File: config.mk
export PLATFORM = asap7
export DESIGN_NAME = rec_struct_fifo
export DESIGN_NICKNAME = d
export VERILOG_FILES = /design/src/rtl/rec_struct_pkg.sv /design/src/rtl/rec_struct_mem.sv /design/src/rtl/rec_struct_fifo.sv
export SDC_FILE = /design/constraint.sdc
export NUM_CORES = 1
export LEC_CHECK = 0
export BUFFER_PORTS_ARGS = -buffer_cell BUFx2_ASAP7_75t_R
export CAP_MARGIN = 20
export CORE_AREA = 1.2 1.2 21.2 21.4
export CORNER = TC
export DETAILED_ROUTE_END_ITERATION = 8
export DIE_AREA = 0 0 22.4 22.6
export PLACE_DENSITY = 0.75
export SETUP_SLACK_MARGIN = 30.0
export SLEW_MARGIN = 20
export SYNTH_ARGS = -nofsm -noshare
export SYNTH_HDL_FRONTEND = slang
export SYNTH_SLANG_ARGS = --single-unit
export TNS_END_PERCENT = 20
File: constraint.sdc
# times in ps, capacitances in fF
create_clock -name clock -period 887 [get_ports clock]
set_input_delay 221.75 -clock clock [delete_from_list [all_inputs] [get_ports clock]]
set_output_delay 221.75 -clock clock [all_outputs]
set_load 5 [all_outputs]
File: src/rtl/rec_struct_pkg.sv
// rec_struct_pkg: shared record widths and parity helper for the record FIFO.
package rec_struct_pkg;
  localparam int REC_OP_W  = 32;
  localparam int REC_PL_W  = 6;
  localparam int REC_MAX_W = 256;

  // Callers zero-extend narrower records; the extra zeros leave the parity unchanged.
  function automatic logic rec_parity(logic [REC_MAX_W-1:0] v);
    return ^v;
  endfunction
endpackage

File: src/rtl/rec_struct_mem.sv
// rec_struct_mem: DEPTH x W register array, one write port, one combinational read port.
module rec_struct_mem
  import rec_struct_pkg::*;
#(
  parameter int W     = REC_OP_W + REC_PL_W,
  parameter int DEPTH = 8,
  parameter int AW    = $clog2(DEPTH)
) (
  input  logic          clk_i,
  input  logic          we_i,
  input  logic [AW-1:0] waddr_i,
  input  logic [W-1:0]  wdata_i,
  input  logic [AW-1:0] raddr_i,
  output logic [W-1:0]  rdata_o
);
  logic [W-1:0] mem_q [DEPTH];

  always_ff @(posedge clk_i)
    if (we_i) mem_q[waddr_i] <= wdata_i;

  assign rdata_o = mem_q[raddr_i];
endmodule

File: src/rtl/rec_struct_fifo.sv
// rec_struct_fifo: valid/ready FIFO of packed {op,pl} records with level and high-water mark.
// Define REC_FIFO_PARITY_EN to store a parity bit per entry and flag a sticky par_err on pop.
module rec_struct_fifo
  import rec_struct_pkg::*;
#(
  parameter int OP_W  = REC_OP_W,
  parameter int PL_W  = REC_PL_W,
  parameter int DEPTH = 8
) (
  input  logic                     clock,
  input  logic                     rst_n,
  input  logic                     flush,
  input  logic                     in_valid,
  output logic                     in_ready,
  input  logic [OP_W-1:0]          in_op,
  input  logic [PL_W-1:0]          in_pl,
  output logic                     out_valid,
  input  logic                     out_ready,
  output logic [OP_W-1:0]          out_op,
  output logic [PL_W-1:0]          out_pl,
  output logic [OP_W+PL_W-1:0]     out_raw,
  output logic [$clog2(DEPTH):0]   level,
  output logic [$clog2(DEPTH):0]   hwm,
  output logic                     par_err
);
  localparam int AW = $clog2(DEPTH);
  localparam int CW = AW + 1;
  localparam int RW = OP_W + PL_W;
`ifdef REC_FIFO_PARITY_EN
  localparam int EW = RW + 1;
`else
  localparam int EW = RW;
`endif

  typedef struct packed {
    logic [OP_W-1:0] op;
    logic [PL_W-1:0] pl;
  } rec_t;

  rec_t          wr_rec, rd_rec;
  logic [EW-1:0] wdata, rdata;
  logic [AW-1:0] wr_ptr_q, wr_ptr_d, rd_ptr_q, rd_ptr_d;
  logic [CW-1:0] count_q, count_d, hwm_q, hwm_d;
  logic          push, pop;

  assign in_ready  = count_q != CW'(DEPTH);
  assign out_valid = count_q != '0;
  assign push      = in_valid & in_ready;
  assign pop       = out_valid & out_ready;
  assign wr_rec    = '{op: in_op, pl: in_pl};

  // DEPTH is a power of two, so plain AW-bit increments wrap DEPTH-1 -> 0.
  always_comb begin
    wr_ptr_d = flush ? '0 : wr_ptr_q + AW'(push);
    rd_ptr_d = flush ? '0 : rd_ptr_q + AW'(pop);
    count_d  = flush ? '0 : count_q + CW'(push) - CW'(pop);
    hwm_d    = flush ? '0 : (count_d > hwm_q ? count_d : hwm_q);
  end

  always_ff @(posedge clock or negedge rst_n)
    if (!rst_n) begin
      wr_ptr_q <= '0;
      rd_ptr_q <= '0;
      count_q  <= '0;
      hwm_q    <= '0;
    end else begin
      wr_ptr_q <= wr_ptr_d;
      rd_ptr_q <= rd_ptr_d;
      count_q  <= count_d;
      hwm_q    <= hwm_d;
    end

`ifdef REC_FIFO_PARITY_EN
  logic par_err_q, par_err_d;
  assign wdata     = {rec_parity(REC_MAX_W'(wr_rec)), wr_rec};
  assign rd_rec    = rdata[RW-1:0];
  assign par_err_d = flush ? 1'b0
                   : par_err_q | (pop & (rec_parity(REC_MAX_W'(rd_rec)) != rdata[RW]));
  assign par_err   = par_err_q;

  always_ff @(posedge clock or negedge rst_n)
    if (!rst_n) par_err_q <= 1'b0;
    else        par_err_q <= par_err_d;
`else
  assign wdata   = wr_rec;
  assign rd_rec  = rdata;
  assign par_err = 1'b0;
`endif

  rec_struct_mem #(.W(EW), .DEPTH(DEPTH), .AW(AW)) u_mem (
    .clk_i   (clock),
    .we_i    (push & ~flush),
    .waddr_i (wr_ptr_q),
    .wdata_i (wdata),
    .raddr_i (rd_ptr_q),
    .rdata_o (rdata)
  );

  assign out_op  = rd_rec.op;
  assign out_pl  = rd_rec.pl;
  assign out_raw = rd_rec;
  assign level   = count_q;
  assign hwm     = hwm_q;
endmodule
==> flow_metrics.py, run 1 <==
metrics = {
    "timing": {
        "fmax_mhz": 1370,
        "finalHoldViolCount": 0,
        "fin_tns_setup_ps": 0,
        "fin_crit_ps": 730,
        "fin_crit_sh_pct": 82.3,
        "grt_setup_unrepaired": "no",
        "report.final.slew_viol_count": 0,
        "worst_pin_slew_ps": 303,
        "finalClockSkew_ps": 8.74,
        "relSlewSlack_pct": 5.24,
        "report.final.setup_viol": 0,
    },
    "flow_run": {
        "maxCapViolCount": 0,
    },
    "logic_synthesis": {
        "synthesis.yosys.warnings": 1,
        "syn_avg_cell_area_um2": 0.126,
        "ys_ff_latch": 318,
        "ys_seq_area_share_pct": 43.2,
        "syn_area_um2": 217,
        "synth.distinct_cells": 35,
        "synthCells": 1718,
    },
    "critical_path": {
        "cp.required_ps": 665,
        "cp-end-kind": "output pin",
        "critPathKind": "reg -> out",
        "cp_max_fo": 139,
        "arrival_ps": 508,
        "start_kind": "flop",
    },
    "drt": {
        "detail-route-antenna-nets": 0,
        "wl_per_cell_um": 2.13,
        "via_per_inst": 7.34,
        "routed_wl_um": 4100,
        "first_iter_violations": 272,
        "drtPass1Iterations": 3,
        "remaining_drc_errors": 0,
        "vias": 14100,
    },
    "power_and_ir_drop": {
        "leakage_nw": 192,
        "p_per_area_mw_per_mm2": 7020,
        "irDropWorstVdd_uv": 1970,
    },
    "clocking": {
        "cts_hold_buf": 0,
        "cts_tree": "done",
        "cts_setup_buffers": 0,
        "htree_levels": 2,
        "clock-sinks": 318,
        "cts_inserted_buffers": 39,
        "insertion_delay_ps": 100,
        "cts_resized": 0,
        "ctsLongestPathBuffers": 3,
        "clockRootBuffer": "BUFx4",
        "clkTransAtPathRegs_ps": 16,
    },
    "global_route": {
        "grt_pass1_wl_um": 6450,
        "grt-ovfl-total": 0,
        "grt_max_degree": 156,
        "grtUsageTotal_pct": 9.57,
        "grt_pass1_vias": 13100,
    },
    "cells_and_area": {
        "area_growth_pct": 5.41,
        "nNetsFinal": 1791,
        "drive_gt1_share_pct": 26.9,
        "fin_cells": 1924,
        "antenna_cells": 0,
    },
    "placement": {
        "dp.cells": 1854,
        "port_buffers": 128,
        "dp_hpwl_um": 2370,
        "gp_congestion": 0.531,
    },
    "hold_path": {
        "hp-class": "reg -> reg",
    },
    "floorplanning": {
        "core_um2": 398,
        "num_rows": 74,
        "die_w_um": 22.4,
        "die_area_um2": 506,
        "die_y_um": 22.6,
        "initial_core_util_pct": 54.6,
        "pin_count": 130,
    },
    "status": {
        "status": "finished, final reports clean",
    },
}
==> worst max-delay path, stage by stage, from the launching register on <==
cell and delay, ps:
DFFASRHQNx1 61, BUFx3 64, BUFx10 65, OA211x2 87
AO21x1 24, OA21x2 28, BUFx2 30
==> registers in the layout, indices dropped and copies added (netlist names) <==
signal	cells
u_mem.mem_q	304
hwm	4
level	4
rd_ptr_q	3
wr_ptr_q	3
==> metrics by stage <==
| stage | area [um2] | hold WS [ps] | utilization [%] | setup slack [ps] | power [mW] |
|---|---|---|---|---|---|
| 2_1_floorplan | 218 | 65.8 | - | 382 | 1.19 |
| 3_3_place_gp | 219 | 67.6 | 55.0 | 280 | 1.26 |
| 3_5_place_dp | 219 | 67.4 | 55.0 | 278 | 1.27 |
| 4_1_cts | 229 | 68.0 | 57.5 | 166 | 1.61 |
| 5_1_grt | 229 | 69.8 | 57.5 | 131 | 1.66 |
| 6_report | 229 | 67.5 | 57.5 | 157 | 1.61 |
==> path summary, 6_finish.rpt <==
path | depth (start not counted) | to | slack, ps | startpoint
max in group asynchronous | 1 | level[3] | 738 | rst_n
max | 6 | out_raw[34] | 157 | rd_ptr_q[1]
max reg2reg | 7 | u_mem.mem_q[1][25] | 397 | level[0]
min in group asynchronous | 1 | hwm[3] | 125 | rst_n
min reg2reg | 2 | u_mem.mem_q[0][1] | 68 | u_mem.mem_q[0][1]
min | 2 | u_mem.mem_q[0][1] | 68 | u_mem.mem_q[0][1]
==> area by class of cell <==
cell class                 count  area [um2]
fill                        2074         169
clock buffer                  68        9.70
inverter                     132        5.82
timing repair buffer         143        11.1
multi-input combinational   1098         103
tap                          148        4.32
tie                           15       0.656
sequential                   318        94.0
clock inverter                 2       0.190
==> where the power goes <==
group | switching [mW] | leakage, nW | internal (mW) | total (mW)
logic | 0.313 | 109 | 0.306 | 0.619
clock network | 0.150 | 12.9 | 0.201 | 0.351
registers | 0.0707 | 69.9 | 0.567 | 0.638
total | 0.534 | 192 | 1.07 | 1.61
==> metal layers <==
metal | share of wire, % | track usage, % | routed length [um] | up-vias
M5 | 2.5 | 1.90 | 103 | 0
M1 | - | - | - | 5663
M2 | 42 | 22.9 | 1710 | 7709
M7 | 0 | 0 | 0 | -
M6 | 0 | 0 | 0 | 0
M4 | 8.7 | 2.54 | 358 | 117
M3 | 47 | 19.2 | 1930 | 634
==> placed cells by master, fill, tap and decap left out, types with 9 or more instances in the layout <==
master,n
NOR2x1,309
DFFHQNx1,304
AO21x1,303
BUFx2,144
INVx1,130
NAND2x1,121
OA211x2,114
OR2x2,43
OA21x2,42
OR3x1,42
AO21x2,40
OAI21x1,39
BUFx8,36
DFFASRHQNx1,14
TIEHIx1,14
AND3x1,12
BUFx3,9
==> synth_stat cells, drive strengths merged <==
cell type	number	area (um2)
FA	1	0.204
OR3	42	3.67
NAND3	1	0.292
AO32	3	0.350
AO221	1	0.146
AO31	1	0.233
TIEHI	1	0.0437
OR4	1	0.102
TIELO	1	0.0437
AND4	7	0.787
AND2	9	0.904
OA222	1	0.175
BUF	168	14.1
AO211	1	0.233
NAND2	121	10.6
XNOR2	5	0.802
AOI21	1	0.117
AO21	343	30.6
DFFASRHQN	14	5.31
AND3	12	1.05
OR2	43	3.76
DFFHQN	304	88.6
XOR2	1	0.160
INV	132	5.77
NOR2	309	27.0
OA21	42	4.29
OA211	114	13.3
OAI21	39	4.55
==> kinds of logic after synthesis <==
family | synth area share, %
other | 0.0403
adder cells (fa/ha/maj) | 0.0940
AO/OA/AOI/OAI | 24.8
flip-flops | 43.2
buffers and inverters | 9.15
AND/OR/NAND/NOR | 22.2
XOR/XNOR | 0.443
No activity file was read; power rests on OpenSTA's default activity.
==> run 2, diff against run 1 <==
--- a/config.mk
+++ b/config.mk
@@ -11,7 +11,7 @@
 export CORNER = TC
 export DETAILED_ROUTE_END_ITERATION = 8
 export DIE_AREA = 0 0 22.4 22.6
-export PLACE_DENSITY = 0.75
+export PLACE_DENSITY = 0.78
 export SETUP_SLACK_MARGIN = 30.0
 export SLEW_MARGIN = 20
 export SYNTH_ARGS = -nofsm -noshare
==> constraint.sdc (replaced) <==
# times in ps, capacitances in fF
create_clock -name clock -period 660 [get_ports clock]
set_input_delay 165 -clock clock [delete_from_list [all_inputs] [get_ports clock]]
set_output_delay 165 -clock clock [all_outputs]
set_load 5 [all_outputs]
==> run 2 against run 1 <==
Net effect:
- setup slack got worse by 120 ps
- clock power is 27% higher
- clock skew fell by 1.7 ps
- cell area rose by 0.15%
- register-to-register slack lost 170 ps
- sequential cell count did not move
- die area did not move
- combinational power is 34% higher
==> flow_metrics.py, run 2 (synthesis results as in run 1) <==
metrics = {
    "floorplanning": {
        "die_area_um2": 506,
        "pin_count": 130,
        "core_um2": 398,
        "initial_core_util_pct": 54.6,
        "num_rows": 74,
        "die_w_um": 22.4,
        "die_y_um": 22.6,
    },
    "drt": {
        "vias": 14000,
        "routed_wl_um": 3960,
        "route.m4.wl_um": 326,
        "detail-route-antenna-nets": 0,
        "drtPass1Iterations": 4,
        "m3_length_um": 1900,
        "first_iter_violations": 370,
        "wl_per_cell_um": 2.06,
        "wl_m2_um": 1620,
        "remaining_drc_errors": 0,
        "via_per_inst": 7.29,
    },
    "clocking": {
        "clockRootBuffer": "BUFx4",
        "cts_inserted_buffers": 39,
        "cts_hold_buf": 0,
        "htree_levels": 2,
        "cts_tree": "done",
        "cts_setup_buffers": 0,
        "insertion_delay_ps": 94,
        "cts_resized": 0,
        "clkTransAtPathRegs_ps": 16,
        "clock-sinks": 318,
        "ctsLongestPathBuffers": 3,
    },
    "timing": {
        "worst_pin_slew_ps": 254,
        "setup_ws_ps": 39.8,
        "finalHoldViolCount": 0,
        "finalClockSkew_ps": 7.05,
        "report.final.setup_viol": 0,
        "grt_setup_unrepaired": "no",
        "fin_crit_ps": 620,
        "relSlewSlack_pct": 20.6,
        "report.final.slew_viol_count": 0,
        "fmax_mhz": 1610,
        "fin_crit_sh_pct": 94.0,
        "fin_tns_setup_ps": 0,
    },
    "placement": {
        "place_ws_ps": 163,
        "dp_hpwl_um": 2350,
        "port_buffers": 128,
        "gp_congestion": 0.541,
    },
    "critical_path": {
        "critPathKind": "reg -> out",
        "arrival_ps": 455,
        "cp_max_fo": 155,
        "cp.required_ps": 495,
        "reg2reg_setup_slack_ps": 232,
        "cp-startpoint": "rd_ptr_q[0]",
        "reg2reg_from": "level[0]",
        "start_kind": "flop",
        "cp-end-kind": "output pin",
    },
    "cells_and_area": {
        "largest_reg_flops": 304,
        "drive_gt1_share_pct": 27.0,
        "area_growth_pct": 5.57,
        "nNetsFinal": 1797,
        "regMostFlops": "u_mem.mem_q",
        "layout_common_cells": "NOR2x1 (309), DFFHQNx1 (304), AO21x1 (303)",
        "antenna_cells": 0,
        "final_common_cell": "NOR2x1",
    },
    "flow_run": {
        "maxCapViolCount": 0,
    },
    "global_route": {
        "m4_usage_pct": 2.31,
        "grt_pass1_wl_um": 6380,
        "global_route.usage.m3_pct": 19.3,
        "grtUsageTotal_pct": 9.34,
        "busiest_layer": "M2",
        "grt_pass1_vias": 13200,
        "grt-ovfl-total": 0,
        "grt_use_m2_pct": 21.9,
        "grt_max_degree": 156,
    },
    "power_and_ir_drop": {
        "leakage_nw": 194,
        "finalPower_mw": 2.13,
        "irDropWorstVdd_uv": 3410,
        "p_per_area_mw_per_mm2": 9290,
    },
    "hold_path": {
        "hp-class": "reg -> reg",
        "hp-start": "u_mem.mem_q[1][34]",
    },
    "status": {
        "status": "finished, final reports clean",
    },
}
## run 2: area by class of cell
type,count,area (um2)
Multi-Input combinational cell,1098,103
Tap cell,148,4.32
Tie cell,15,0.656
Sequential cell,318,94.0
Clock inverter,1,0.0729
Inverter,132,5.82
Clock buffer,64,9.05
Fill cell,2089,169
Timing Repair Buffer,149,12.2
## run 2: per-layer routing
| metal | share of wire (%) | vias up |
|---|---|---|
| M7 | 0 | - |
| M6 | 0 | 0 |
| M5 | 3.0 | 0 |
| M4 | 8.2 | 112 |
| M3 | 48 | 659 |
| M2 | 41 | 7598 |
| M1 | - | 5670 |
## run 2: worst paths after layout
kind | cells after the start | end
max reg2reg | 7 | u_mem.mem_q[1][24]
min reg2reg | 2 | u_mem.mem_q[1][34]
min | 2 | u_mem.mem_q[1][34]
min in group asynchronous | 1 | hwm[3]
max in group asynchronous | 1 | wr_ptr_q[2]
max | 5 | out_op[17]
## run 2: where the power goes
| group | internal [mW] | switching [mW] | leakage (nW) |
|---|---|---|---|
| clock network | 0.248 | 0.196 | 11.7 |
| registers | 0.762 | 0.0957 | 69.9 |
| logic | 0.411 | 0.418 | 112 |
| total | 1.42 | 0.710 | 194 |
## run 2: through the flow
stage | instance area [um2] | util (%) | std cells | hold slack [ps]
final | 229 | 57.6 | 1925 | 67.7
after global routing | 229 | 57.6 | 1925 | 69.2
after CTS | 229 | 57.6 | 1925 | 67.8
after detailed placement | 220 | 55.3 | 1860 | 67.2
after global placement | 220 | 55.3 | 1860 | 67.1
after floorplan | 218 | - | 1731 | 65.8
## run 2: critical path: stages (launching register included)
cell,delay (ps)
DFFASRHQNx1,72
BUFx6f,69
OA211x2,92
OR3x1,31
OA21x2,20
BUFx2,28
==> run 3, diff against run 2 <==
--- a/config.mk
+++ b/config.mk
@@ -11,7 +11,7 @@
 export CORNER = TC
 export DETAILED_ROUTE_END_ITERATION = 8
 export DIE_AREA = 0 0 22.4 22.6
-export PLACE_DENSITY = 0.78
+export PLACE_DENSITY = 0.75
 export SETUP_SLACK_MARGIN = 30.0
 export SLEW_MARGIN = 20
 export SYNTH_ARGS = -nofsm -noshare
==> constraint.sdc (replaced) <==
# times in ps, capacitances in fF
create_clock -name clock -period 650 [get_ports clock]
set_input_delay 162.5 -clock clock [delete_from_list [all_inputs] [get_ports clock]]
set_output_delay 162.5 -clock clock [all_outputs]
set_load 5 [all_outputs]
==> run 3 against run 2 <==
Net effect:
- clock power grew 6.1%
- count of clock-buffer cells in the layout did not move
- cell area grew 0.19%
- largest power group unchanged
- critical path depth stayed put
==> flow_metrics.py, run 3 (synthesis results as in run 1) <==
metrics = {
    "status": {
        "status": "finished, final reports clean",
    },
    "clocking": {
        "cts_tree": "done",
        "clkTransAtPathRegs_ps": 15,
        "cts_setup_buffers": 0,
        "clock-sinks": 318,
        "cts_hold_buf": 0,
        "cts_resized": 0,
        "htree_levels": 2,
        "ctsLongestPathBuffers": 3,
        "insertion_delay_ps": 97,
        "clockRootBuffer": "BUFx4",
        "cts_inserted_buffers": 39,
    },
    "drt": {
        "top_layer_used": "M5",
        "routed_wl_um": 4140,
        "vias": 14300,
        "detail-route-antenna-nets": 0,
        "wl_m2_um": 1670,
        "drtPass1Iterations": 4,
        "wl_per_cell_um": 2.15,
        "route.m4.wl_um": 402,
        "m3_length_um": 1940,
        "via_per_inst": 7.42,
        "first_iter_violations": 353,
        "remaining_drc_errors": 0,
    },
    "floorplanning": {
        "core_um2": 398,
        "die_area_um2": 506,
        "num_rows": 74,
        "initial_core_util_pct": 54.6,
        "die_w_um": 22.4,
        "pin_count": 130,
        "die_y_um": 22.6,
    },
    "placement": {
        "dp.cells": 1863,
        "dp_hpwl_um": 2440,
        "port_buffers": 128,
        "gp_congestion": 0.538,
        "placedInstanceArea_um2": 220,
    },
    "cells_and_area": {
        "drive_gt1_share_pct": 27.1,
        "largest_reg_flops": 304,
        "nNetsFinal": 1800,
        "layout_common_cells": "NOR2x1 (309), DFFHQNx1 (304), AO21x1 (303)",
        "fin_cells": 1928,
        "final_common_cell": "NOR2x1",
        "regMostFlops": "u_mem.mem_q",
        "antenna_cells": 0,
        "area_growth_pct": 5.77,
        "fin_area_um2": 230,
    },
    "timing": {
        "finalClockSkew_ps": 4.75,
        "fin_crit_ps": 597,
        "worst_pin_slew_ps": 203,
        "report.final.slew_viol_count": 0,
        "report.final.setup_viol": 0,
        "grt_setup_unrepaired": "no",
        "fin_tns_setup_ps": 0,
        "finalHoldViolCount": 0,
        "relSlewSlack_pct": 36.7,
        "fmax_mhz": 1680,
        "fin_crit_sh_pct": 91.8,
        "whs_ps": 68.4,
    },
    "critical_path": {
        "start_kind": "flop",
        "reg2reg_setup_slack_ps": 230,
        "r2r_end": "u_mem.mem_q[6][22]",
        "r2r_cells": 6,
        "slowest_stage": "OA211x2",
        "path_buf_inv": 2,
        "reg2reg_from": "level[0]",
        "worstPathCellList": "BUFx8 -> OA211x2 -> OR3x1 -> OA21x2 -> BUFx2",
        "cp_top_family": "compound AO/OA/AOI/OAI gates",
        "cp_max_fo": 155,
        "cp.required_ps": 488,
        "critPathKind": "reg -> out",
        "arrival_ps": 434,
        "cp-end-kind": "output pin",
        "cp_slowest_stage_delay_ps": 82,
    },
    "global_route": {
        "grt_pass1_vias": 13100,
        "grt_max_degree": 156,
        "grt-ovfl-total": 0,
        "grtUsageTotal_pct": 9.74,
        "grt_pass1_wl_um": 6520,
    },
    "hold_path": {
        "hp-class": "reg -> reg",
        "hp-start": "u_mem.mem_q[1][34]",
        "whs_path_depth": 2,
        "worstHoldEndpoint": "u_mem.mem_q[1][34]",
    },
    "power_and_ir_drop": {
        "leakage_nw": 194,
        "irDropWorstVdd_uv": 3030,
        "finalPower_mw": 2.19,
        "p_per_area_mw_per_mm2": 9510,
    },
    "flow_run": {
        "maxCapViolCount": 0,
    },
}
-- run 3: cell types whose count changed in the layout (fill, tap and decap cells not counted) --
cell and delta:
BUFx2 -2, BUFx6f +2, BUFx4f +1, BUFx3 +2
-- run 3: where the power goes --
part / switching, mW / internal, mW / total (mW)
sequential: 0.0969 / 0.774 / 0.870
clock: 0.203 / 0.268 / 0.472
combinational: 0.427 / 0.416 / 0.844
total: 0.728 / 1.46 / 2.19
-- run 3: area by class of cell --
| type | count | area, um2 |
|---|---|---|
| inverter | 132 | 5.82 |
| sequential | 318 | 94.0 |
| timing repair buffer | 152 | 12.2 |
| multi-input combinational | 1098 | 103 |
| tap | 148 | 4.32 |
| fill | 2110 | 168 |
| tie | 15 | 0.656 |
| clock buffer | 64 | 9.49 |
| clock inverter | 1 | 0.0729 |
-- run 3: routing by layer --
metal / vias to the layer above / global-route usage (%)
M6: 0 / 0
M4: 111 / 2.61
M3: 743 / 19.2
M1: 5676 / -
M7: - / 0
M2: 7784 / 23.4
M5: 0 / 2.37
-- run 3: how the worst max path moves through the flow --
| stage | cells after the start | end | start | slack (ps) |
|---|---|---|---|---|
| floorplan | 10 | hwm[0] | out_ready | 204 |
| global placement | 5 | out_op[22] | rd_ptr_q[0] | 155 |
| detailed placement | 5 | out_op[23] | rd_ptr_q[0] | 155 |
| CTS | 5 | out_op[23] | rd_ptr_q[0] | 48 |
| global route | 6 | out_op[16] | rd_ptr_q[1] | 43 |
| finish | 5 | out_raw[18] | rd_ptr_q[0] | 53 |
-- run 3: through the flow --
step / util [%] / setup slack, ps
detailed placement: 55.3 / 155
finish: 57.7 / 53.3
floorplan: - / 204
global placement: 55.3 / 155
CTS: 57.7 / 48.4
global route: 57.7 / 42.5
-- run 3: worst min-delay path: stages (launching register included) --
cell and delay [ps]:
DFFHQNx1 49, INVx1 10, OA21x2 23
